`src/rtl/message_scroller_if.sv`:
```
// Write port into the message store plus the display window returned to the LED driver.
interface message_scroller_if #(
  parameter int MSG_LEN = 16
) ();
  localparam int PTR_W = $clog2(MSG_LEN);

  logic             wr_en;
  logic [PTR_W-1:0] wr_addr;
  logic [3:0]       wr_data;
  logic [15:0]      ch;
  logic [PTR_W-1:0] ptr;
  logic             step;

  modport master (
    output wr_en, wr_addr, wr_data,
    input  ch, ptr, step
  );

  modport slave (
    input  wr_en, wr_addr, wr_data,
    output ch, ptr, step
  );
endinterface

```
`src/rtl/message_scroller.sv`:
```
// Scrolls a 4-character window over a writable message on debounced button presses.
// Optional auto-scroll timer is compiled in when AUTO_SCROLL_EN is defined.
module message_scroller #(
  parameter int MSG_LEN         = 16,
  parameter int DEBOUNCE_CYCLES = 500000,
  parameter int SCROLL_PERIOD   = 50000000
) (
  input  logic              clk,
  input  logic              reset,
  input  logic              btn,
  message_scroller_if.slave bus
);
  localparam int PTR_W = $clog2(MSG_LEN);
  localparam int CNT_W = $clog2(DEBOUNCE_CYCLES);
  localparam logic [PTR_W:0]   LEN      = (PTR_W+1)'(MSG_LEN);
  localparam logic [PTR_W-1:0] LAST_PTR = PTR_W'(MSG_LEN - 1);
  localparam logic [CNT_W-1:0] CNT_LAST = CNT_W'(DEBOUNCE_CYCLES - 1);

  if (MSG_LEN < 4 || MSG_LEN > 64) begin : g_bad_len
    $error("message_scroller: MSG_LEN must be 4..64");
  end
  if (DEBOUNCE_CYCLES < 2 || SCROLL_PERIOD < 2) begin : g_bad_timing
    $error("message_scroller: DEBOUNCE_CYCLES and SCROLL_PERIOD must be >= 2");
  end

  typedef enum logic [1:0] {IDLE, PRESS_WAIT, HELD, RELEASE_WAIT} db_state_t;

  db_state_t        state, state_nxt;
  logic [CNT_W-1:0] cnt, cnt_nxt;
  logic             s1, s2;
  logic             press, tick, adv;
  logic [PTR_W-1:0] ptr;
  logic [15:0]      ch, win;
  logic [3:0]       mem [MSG_LEN];

  always_ff @(posedge clk) begin
    if (reset) begin
      s1    <= 1'b0;
      s2    <= 1'b0;
      state <= IDLE;
      cnt   <= '0;
    end else begin
      s1    <= btn;
      s2    <= s1;
      state <= state_nxt;
      cnt   <= cnt_nxt;
    end
  end

  // A bounce back to the previous level restarts the wait; only a full stable run is accepted.
  always_comb begin
    state_nxt = state;
    cnt_nxt   = cnt;
    press     = 1'b0;
    case (state)
      IDLE: begin
        if (s2) begin
          state_nxt = PRESS_WAIT;
          cnt_nxt   = '0;
        end
      end
      PRESS_WAIT: begin
        if (!s2) begin
          state_nxt = IDLE;
        end else if (cnt == CNT_LAST) begin
          state_nxt = HELD;
          press     = 1'b1;
        end else begin
          cnt_nxt = cnt + 1'b1;
        end
      end
      HELD: begin
        if (!s2) begin
          state_nxt = RELEASE_WAIT;
          cnt_nxt   = '0;
        end
      end
      RELEASE_WAIT: begin
        if (s2) begin
          state_nxt = HELD;
        end else if (cnt == CNT_LAST) begin
          state_nxt = IDLE;
        end else begin
          cnt_nxt = cnt + 1'b1;
        end
      end
      default: state_nxt = IDLE;
    endcase
  end

`ifdef AUTO_SCROLL_EN
  localparam int TMR_W = $clog2(SCROLL_PERIOD);
  localparam logic [TMR_W-1:0] TMR_LAST = TMR_W'(SCROLL_PERIOD - 1);

  logic [TMR_W-1:0] timer;

  assign tick = (timer == TMR_LAST);

  // A press restarts the period so the next auto step is a full period away.
  always_ff @(posedge clk) begin
    if (reset || press || tick) begin
      timer <= '0;
    end else begin
      timer <= timer + 1'b1;
    end
  end
`else
  assign tick = 1'b0;
`endif

  assign adv = press | tick;

  always_ff @(posedge clk) begin
    if (reset) begin
      ptr <= '0;
    end else if (adv) begin
      ptr <= (ptr == LAST_PTR) ? '0 : ptr + 1'b1;
    end
  end

  always_ff @(posedge clk) begin
    if (reset) begin
      for (int i = 0; i < MSG_LEN; i++) begin
        mem[i] <= 4'(i % 16);
      end
    end else if (bus.wr_en && ({1'b0, bus.wr_addr} < LEN)) begin
      mem[bus.wr_addr] <= bus.wr_data;
    end
  end

  function automatic logic [PTR_W-1:0] idx_add(input logic [PTR_W-1:0] base, input int unsigned k);
    logic [PTR_W:0] s;
    s = {1'b0, base} + (PTR_W+1)'(k);
    if (s >= LEN) begin
      s = s - LEN;
    end
    return s[PTR_W-1:0];
  endfunction

  always_comb begin
    win = '0;
    for (int k = 0; k < 4; k++) begin
      win[15-4*k -: 4] = mem[idx_add(ptr, k)];
    end
  end

  always_ff @(posedge clk) begin
    if (reset) begin
      ch <= 16'h0123;
    end else begin
      ch <= win;
    end
  end

  assign bus.ch   = ch;
  assign bus.ptr  = ptr;
  assign bus.step = adv;
endmodule

```
`src/flat_wrapper.sv`:
```
// flat-port wrapper written by rule: the top's interface ports become plain ports
module message_scroller_flat 
#(
  parameter int MSG_LEN         = 16,
  parameter int DEBOUNCE_CYCLES = 500000,
  parameter int SCROLL_PERIOD   = 50000000
)
  (clk, reset, btn, bus_wr_en, bus_wr_addr, bus_wr_data, bus_ch, bus_ptr, bus_step);
  message_scroller_if #(.MSG_LEN(MSG_LEN)) bus_i ();
  input  logic clk;
  input  logic reset;
  input  logic btn;
  input wire logic [$bits(bus_i.wr_en)-1:0] bus_wr_en;
  input wire logic [$bits(bus_i.wr_addr)-1:0] bus_wr_addr;
  input wire logic [$bits(bus_i.wr_data)-1:0] bus_wr_data;
  output wire logic [$bits(bus_i.ch)-1:0] bus_ch;
  output wire logic [$bits(bus_i.ptr)-1:0] bus_ptr;
  output wire logic [$bits(bus_i.step)-1:0] bus_step;
  assign bus_i.wr_en = bus_wr_en;
  assign bus_i.wr_addr = bus_wr_addr;
  assign bus_i.wr_data = bus_wr_data;
  assign bus_ch = bus_i.ch;
  assign bus_ptr = bus_i.ptr;
  assign bus_step = bus_i.step;
  message_scroller #(.MSG_LEN(MSG_LEN), .DEBOUNCE_CYCLES(DEBOUNCE_CYCLES), .SCROLL_PERIOD(SCROLL_PERIOD)) u_core (.clk(clk), .reset(reset), .btn(btn), .bus(bus_i));
endmodule
```
`config.mk`:
```
export PLATFORM = ihp-sg13g2
export DESIGN_NAME = message_scroller_flat
export DESIGN_NICKNAME = d
export VERILOG_FILES = /design/src/rtl/message_scroller_if.sv /design/src/rtl/message_scroller.sv /design/src/flat_wrapper.sv
export SDC_FILE = /design/constraint.sdc
export NUM_CORES = 1
export LEC_CHECK = 0
export ABC_AREA = 1
export BUFFER_PORTS_ARGS = -buffer_cell sg13g2_buf_2
export CORE_MARGIN = 30
export CORE_UTILIZATION = 50
export CTS_CLUSTER_DIAMETER = 150
export DETAILED_ROUTE_END_ITERATION = 10
export GPL_TIMING_DRIVEN = 0
export HOLD_SLACK_MARGIN = 0.05
export PLACE_DENSITY = 0.74
export SLEW_MARGIN = 25
export SYNTH_ARGS = -nofsm -noshare
export SYNTH_HDL_FRONTEND = slang
export SYNTH_SLANG_ARGS = --single-unit
```
`constraint.sdc`:
```
create_clock -name clk -period 1.15 [get_ports clk]
set_input_delay 0.23 -clock clk [delete_from_list [all_inputs] [get_ports clk]]
set_output_delay 0.23 -clock clk [all_outputs]
set_load 0.01 [all_outputs]
```
==> results of run 1 <==
## cells by family after synthesis
group	share of synthesized area, %
AND/OR/NAND/NOR	23.2
XOR/XNOR	0.258
other	0.0645
AO/OA/AOI/OAI	21.3
flip-flops	46.6
buffers and inverters	8.66
## metal layers
layer   share of wire, %  track usage (%)
Metal4                17             1.51
Metal2                42             22.2
Metal5               1.1                0
Metal3                40             14.5
## final cells by class
class                           instances  share of cell area (%)
Multi-Input combinational cell        571                    33.0
Sequential cell                       107                    31.8
Timing Repair Buffer                  216                    16.7
Buffer                                 38                    4.93
Tie cell                              107                    4.69
Clock buffer                           17                    4.52
Inverter                              112                    4.19
Clock inverter                          5                   0.164
## final timing paths
| path | startpoint | to | slack, ps | depth (start not counted) |
|---|---|---|---|---|
| worst max register to register | u_core.cnt[9] | u_core.state[1] | -620 | 15 |
| worst min-delay path | bus_wr_addr[2] | u_core.mem[11][2] | 220 | 4 |
| worst max-delay path | u_core.cnt[9] | u_core.state[1] | -620 | 15 |
| worst min register to register | u_core.s1 | u_core.s2 | 260 | 1 |
## flip-flops by register name, summed over array words and instances (netlist names)
name,flops
u_core.state,2
u_core.bus.ptr,4
u_core.bus.ch,16
u_core.cnt,19
u_core.s2,1
u_core.s1,1
u_core.mem,64
## through the flow
stage	instance area [um^2]	cells	hold slack (ps)	setup WS (ps)
6_report	16600	1173	219	-621
2_1_floorplan	12100	938	246	-82.9
5_1_grt	16600	1173	196	-715
3_5_place_dp	12700	1007	258	-719
3_3_place_gp	12400	969	258	-393
4_1_cts	15700	1141	188	-339
## worst max-delay path, stage by stage, from the launching register on
cell and delay [ps]:
dfrbpq_2 200, nor4_2 140, nand3_1 220, nor3_2 150
nand3_1 120, nand2b_1 120, buf_1 80, buf_1 70
buf_1 70, buf_1 70, buf_1 60, buf_1 60
buf_1 70, buf_1 70, buf_1 80, a21oi_2 60
## layout by cell type (no fill, tap or decap), types with 14 or more instances in the layout
cell type	n
a221oi_1	21
dfrbpq_2	14
tiehi	107
a21oi_1	32
buf_8	35
nand2b_1	15
a21oi_2	35
a22oi_1	42
dfrbpq_1	93
nand3_1	32
nand2_2	29
buf_16	43
nor2_2	19
buf_1	123
nor2_1	29
nand2_1	165
buf_2	65
inv_1	100
o21ai_1	104
## what timing repair did
item	in CTS	in global routing
hold buffers	1	0
hold endpoints to repair	1	0
setup endpoints to repair	41	57
setup buffers	139	48
pin swaps	76	65
gates resized for setup	198	100
## where the power goes
part / total [mW] / internal (mW) / switching [mW]
logic: 0.322 / 0.0996 / 0.222
registers: 4.92 / 4.91 / 0.0171
clock network: 3.22 / 2.10 / 1.12
==> flow_summary.toml, run 1 <==
[route]
vias = 7708
ant_nets = 0
avgRoutedWirePerCell_um = 31.0
dr.first_iter.drc_count = 941
wl_metal4_mm = 6.11
via_per_inst = 6.57
route.detailed.drc = 0
firstDrtPassIters = 5
wl_mm = 36.4
metal3_length_mm = 14.4
wl_metal2_mm = 15.4

[synthesis]
yosys-top-cells-count = "nand2_1 (190), dfrbpq_1 (107), inv_1 (106)"
ys.flop_type = "dfrbpq_1"
yosysTopAreaCell = "dfrbpq_1"
syn-cell-area_um2 = 11300
synth_top_cell_area_share_pct = 46.6
yosysMostFrequentCell = "nand2_1"
netlist_top_cells_area = "dfrbpq_1 (47%), nand2_1 (12%), o21ai_1 (8.4%)"
yosys.cell_types.count = 29
syn_area_per_cell_um2 = 13.5
ys_warn_count = 1
seq_area_frac_synth_pct = 46.6
yosys_register_bits = 107
syn_inst = 832

[timing]
post-route-period-util_pct = 154
fmax_mhz = 565
finClkSkew_ps = 19.0
worst_slack_ps = -621
tightest_slew_ps = 343
tns_ps = -11410
rsz0062_at_grt = "true"
fin_crit_ps = 1770
drv_slew = 0
hold_violations = 0
drv_fanout = 1
max_slew_margin_pct = 86.3
setup_viol = 42

[pwr]
leakage_nw = 512
powerDensity_nw_per_um2 = 511
finalPower_mw = 8.47
vdd_drop_max_uv = 5030

[worst_setup_path]
arrival_ps = 1960
critical_path_class = "flop to flop"
crit_fanout = 4
crit_required_ps = 1340
startpoint_type = "flop"
endpoint_kind = "flop"

[clock_tree]
clock-sinks = 107
clockBufferDepth = 2
cts_max_level = 4
clkTransAtPathRegs_ps = 30
cts_root_buffer = "buf_8"
cts_inserted_buffers = 17
cts_tree = "built"
clock_latency_ps = 310

[cells_and_area]
regArea_um2 = 5270
fin_util_pct = 75.1
multiInputGateArea_um2 = 5470
nFillCells = 848
drive_above_1_share_pct = 23.4
num-nets-final = 1182
antenna_cells = 0
areaGrowthSynthToFinish_pct = 47.2

[global_route]
grt_antenna_before_repair = 0
grt_pass1_wl_mm = 47.2
grt.total_usage_pct = 9.29
grt_overflow = 0
grt_max_degree = 17
first_global_vias = 6814

[placed_design]
portBuffers = 31
gp_congestion = 0.586
dp_hpwl_mm = 21.5

[hold_path]
min-delay-path-class = "input port to flop"

[run_status]
violations = "max-fanout violations, negative setup slack"
outcome = "finished, violations left"

[floorplan]
pin_count = 33
core_area_um2 = 22100
start_util_pct = 51.0
dieWidth_um = 210
std_cell_rows = 39
taps = 0
dieHeight_um = 210
fp.dieArea_um2 = 44100

[run]
cap_violations = 0
No activity file was read; power rests on OpenSTA's default activity.
==> run 2: changes to the inputs <==
- PLACE_DENSITY: 0.74 -> 0.72
==> flow_summary.toml, run 2 (synthesis gave the netlist of run 1 again) <==
[route]
metal3_length_mm = 12.9
dr.first_iter.drc_count = 778
vias = 7204
wl_metal4_mm = 4.80
wl_metal2_mm = 14.2
firstDrtPassIters = 5
wl_mm = 32.0
avgRoutedWirePerCell_um = 28.3
route.detailed.drc = 0
ant_nets = 0
via_per_inst = 6.37

[hold_path]
min-delay-path-class = "input port to flop"

[timing]
hold_violations = 0
whs_ps = 77.7
rsz0062_at_grt = "true"
drv_fanout = 1
max_slew_margin_pct = 87.4
drv_slew = 0
fmax_mhz = 680
fin_crit_ps = 1470
setup_viol = 41
worst_slack_ps = -321
finClkSkew_ps = 5.40
tns_ps = -6080
tightest_slew_ps = 317
post-route-period-util_pct = 128

[worst_setup_path]
startpoint_type = "flop"
worst_path_largest_cell_delay_ps = 190
slowest_stage = "dfrbpq_1"
crit_required_ps = 1330
cp_cell_sequence = "inv_1 > nand4_1 > nor3_2 > nand3_1 > nand2b_1 > buf_1 > buf_1 > buf_1 > buf_1 > buf_1 > buf_1 > buf_1 > buf_1 > a21oi_1"
endpoint_kind = "flop"
path_delay_family = "buffers and inverters"
arrival_ps = 1650
path_buf_inv = 9
critical_path_class = "flop to flop"
crit_fanout = 3
cp_common_cell = "buf_1"

[global_route]
grt.total_usage_pct = 9.02
grt_antenna_before_repair = 0
grt_overflow = 0
grt_max_degree = 17
grt_pass1_wl_mm = 45.6
first_global_vias = 6592

[clock_tree]
cts_tree = "built"
clock-sinks = 107
cts_inserted_buffers = 17
clkTransAtPathRegs_ps = 30
ctsHoldBuffers = 0
cts_root_buffer = "buf_8"
cts_max_level = 4
clock_latency_ps = 310
clockBufferDepth = 2

[cells_and_area]
largest_reg_flops = 64
final_cell_mix = "nand2_1 (164), tiehi (107), inv_1 (104), o21ai_1 (104)"
largestRegisters = "u_core.mem (64), u_core.cnt (19), u_core.bus.ch (16)"
multiInputGateArea_um2 = 5390
fin_util_pct = 72.8
registers.top_by_ff_count = "u_core.mem"
antenna_cells = 0
design_area_um2 = 16100
areaGrowthSynthToFinish_pct = 42.9
mostFrequentLayoutCell = "nand2_1"
num-nets-final = 1130
nFillCells = 944
regArea_um2 = 5260
drive_above_1_share_pct = 21.3

[floorplan]
std_cell_rows = 39
fp.dieArea_um2 = 44100
core_area_um2 = 22100
start_util_pct = 51.0
pin_count = 33
taps = 0
dieHeight_um = 210
dieWidth_um = 210

[placed_design]
placed_area_um2 = 12700
dp_hpwl_mm = 21.6
portBuffers = 31
gp_congestion = 0.550

[pwr]
leakage_nw = 522
finalPower_mw = 8.50
vdd_drop_max_uv = 10300
powerDensity_nw_per_um2 = 528

[run]
cap_violations = 0

[run_status]
outcome = "finished, violations left"
violations = "max-fanout violations, negative setup slack"
## run 2: what timing repair did
action	CTS	global route
pin swaps	71	45
setup buffers	76	29
endpoints found under the setup margin	41	72
resized for setup	186	75
## run 2: final timing paths
check | startpoint | end | slack [ps] | depth (start not counted)
min | btn | u_core.s1 | 80 | 2
min reg2reg | u_core.s1 | u_core.s2 | 260 | 1
max | u_core.cnt[14] | u_core.state[1] | -320 | 14
max reg2reg | u_core.cnt[14] | u_core.state[1] | -320 | 14
## run 2: metrics by stage
stage	setup WS [ps]	std cells
after global routing	-442	1131
after floorplan	-82.9	938
final	-321	1131
after global placement	-371	969
after CTS	-345	1110
after detailed placement	-785	1007
## run 2: report_power, final
| group | internal (mW) | switching [mW] |
|---|---|---|
| logic | 0.0704 | 0.205 |
| registers | 4.91 | 0.0160 |
| clock network | 2.20 | 1.10 |
## run 2: worst reg2reg max path, stage delays in order, from the launching register on
cell and delay (ps):
dfrbpq_1 190, inv_1 70, nand4_1 140, nor3_2 120, nand3_1 120, nand2b_1 120
buf_1 70, buf_1 60, buf_1 60, buf_1 70, buf_1 70, buf_1 60
buf_1 60, buf_1 70, a21oi_1 60
## run 2: area by class of cell
cell class                      instances  share of cell area, %
Tie cell                              107                   4.83
Timing Repair Buffer                  166                   14.5
Buffer                                 36                   4.95
Inverter                              112                   4.21
Multi-Input combinational cell        571                   33.5
Clock buffer                           27                   5.11
Sequential cell                       107                   32.7
Clock inverter                          5                  0.169
## run 2: per-layer routing
layer | part of all wire (%) | track usage, % | vias up
Metal2 | 44 | 22.0 | 3205
Metal5 | 0.55 | 0.0156 | -
Metal1 | - | - | 3365
Metal4 | 15 | 1.57 | 36
Metal3 | 40 | 13.6 | 598
==> run 3: changes to the inputs <==
- SETUP_SLACK_MARGIN: unset -> 0.05
==> flow_summary.toml, run 3 (synthesis gave the netlist of run 1 again) <==
[run_status]
outcome = "finished, violations left"
violations = "max-fanout violations, negative setup slack"

[run]
cap_violations = 0

[worst_setup_path]
crit_fanout = 3
arrival_ps = 1410
cp_common_cell = "nand3_1"
slowest_stage = "dfrbpq_2"
worst_path_largest_cell_delay_ps = 200
critical_path_class = "flop to output port"
cp_cell_sequence = "inv_4 > nor4_2 > nand3_1 > nor3_2 > nand3_1 > nand2b_2 > buf_1 > nor2_2 > buf_2"
startpoint_type = "flop"
endpoint_kind = "output port"
crit_required_ps = 920

[cells_and_area]
areaGrowthSynthToFinish_pct = 46.2
final_cell_mix = "nand2_1 (164), buf_1 (130), tiehi (107)"
antenna_cells = 0
mostFrequentLayoutCell = "nand2_1"
largest_reg_flops = 64
nFillCells = 923
num-nets-final = 1180
registers.top_by_ff_count = "u_core.mem"
drive_above_1_share_pct = 22.3
largestRegisters = "u_core.mem (64), u_core.cnt (19), u_core.bus.ch (16)"

[timing]
post-route-period-util_pct = 143
tns_ps = -9050
hold_violations = 0
drv_slew = 0
finClkSkew_ps = 9.27
setup_viol = 42
drv_fanout = 1
fmax_mhz = 609
tightest_slew_ps = 329
max_slew_margin_pct = 86.9
worst_slack_ps = -492
fin_crit_ps = 1640
rsz0062_at_grt = "true"

[placed_design]
portBuffers = 31
gp_congestion = 0.547
dp_hpwl_mm = 21.3

[clock_tree]
clock-sinks = 107
clock_latency_ps = 310
cts_inserted_buffers = 17
clkTransAtPathRegs_ps = 30
cts_tree = "built"
cts_max_level = 4
clockBufferDepth = 2
cts_root_buffer = "buf_8"

[global_route]
grt_pass1_wl_mm = 47.1
grt_antenna_before_repair = 0
grt_max_degree = 17
grt_overflow = 0
first_global_vias = 6709
grt.total_usage_pct = 9.32

[floorplan]
dieWidth_um = 210
std_cell_rows = 39
pin_count = 33
start_util_pct = 51.0
fp.dieArea_um2 = 44100
core_area_um2 = 22100
dieHeight_um = 210
taps = 0

[pwr]
powerDensity_nw_per_um2 = 518
leakage_nw = 502
vdd_drop_max_uv = 18900
finalPower_mw = 8.52

[route]
dr.first_iter.drc_count = 815
via_per_inst = 6.34
vias = 7482
route.detailed.drc = 0
avgRoutedWirePerCell_um = 28.0
ant_nets = 0
firstDrtPassIters = 5
wl_mm = 33.1

[hold_path]
min-delay-path-class = "input port to flop"
## run 3: changes by cell type in the layout (fill, tap and decap cells not counted), sizes merged
cell	previous run	this run
buf	229	277
dlygate4sd3	0	1
## run 3: final cells by class
cell class | instances | area [um^2] | area share (%)
Buffer | 40 | 795 | 4.83
Clock buffer | 26 | 815 | 4.95
Clock inverter | 5 | 27.2 | 0.165
Inverter | 112 | 679 | 4.12
Multi-Input combinational cell | 571 | 5410 | 32.9
Sequential cell | 107 | 5270 | 32.0
Tie cell | 107 | 777 | 4.72
Timing Repair Buffer | 212 | 2690 | 16.3
## run 3: path summary, 6_finish.rpt
check	from	endpoint	slack, ps	depth (start not counted)
worst max-delay path	u_core.cnt[8]	bus_step	-490	9
worst max register to register	u_core.cnt[8]	u_core.state[1]	-450	15
worst min register to register	u_core.s1	u_core.s2	260	1
worst min-delay path	reset	u_core.cnt[0]	180	4
## run 3: critical path, delay by kind of cell (launching register included)
kind	cells	cell delay, ps
flip-flops	1	200
AND/OR/NAND/NOR	6	700
buffers and inverters	3	210
## run 3: routing by layer
layer	share of wire [%]	wire (um)	global-route usage [%]	vias to the layer above
Metal3	41	13500	14.1	691
Metal1	-	-	-	3462
Metal2	44	14700	22.7	3288
Metal5	0.61	202	0.0545	-
Metal4	14	4690	1.58	41
## run 3: timing repair
item	in CTS	in global routing
endpoints found under the setup margin	41	70
hold buffers	0	1
hold endpoints to repair	0	1
gates resized for setup	192	47
setup buffers	126	39
pin swaps	76	56
## run 3: where the power goes
group	switching, mW	internal (mW)	total (mW)
Sequential	0.0161	4.91	4.92
Clock	1.13	2.19	3.32
Combinational	0.206	0.0768	0.283
Total	1.35	7.17	8.52
## run 3: metrics by stage
step | utilization [%] | cell area, um^2 | hold WS (ps) | cells | setup slack (ps)
3_3_place_gp | 56.9 | 12600 | 262 | 969 | -315
3_5_place_dp | 58.1 | 12800 | 262 | 1007 | -969
6_report | 74.6 | 16500 | 179 | 1180 | -492
2_1_floorplan | - | 12300 | 246 | 938 | -82.1
5_1_grt | 74.6 | 16500 | 173 | 1180 | -620
4_1_cts | 72.5 | 16000 | 63.5 | 1155 | -363
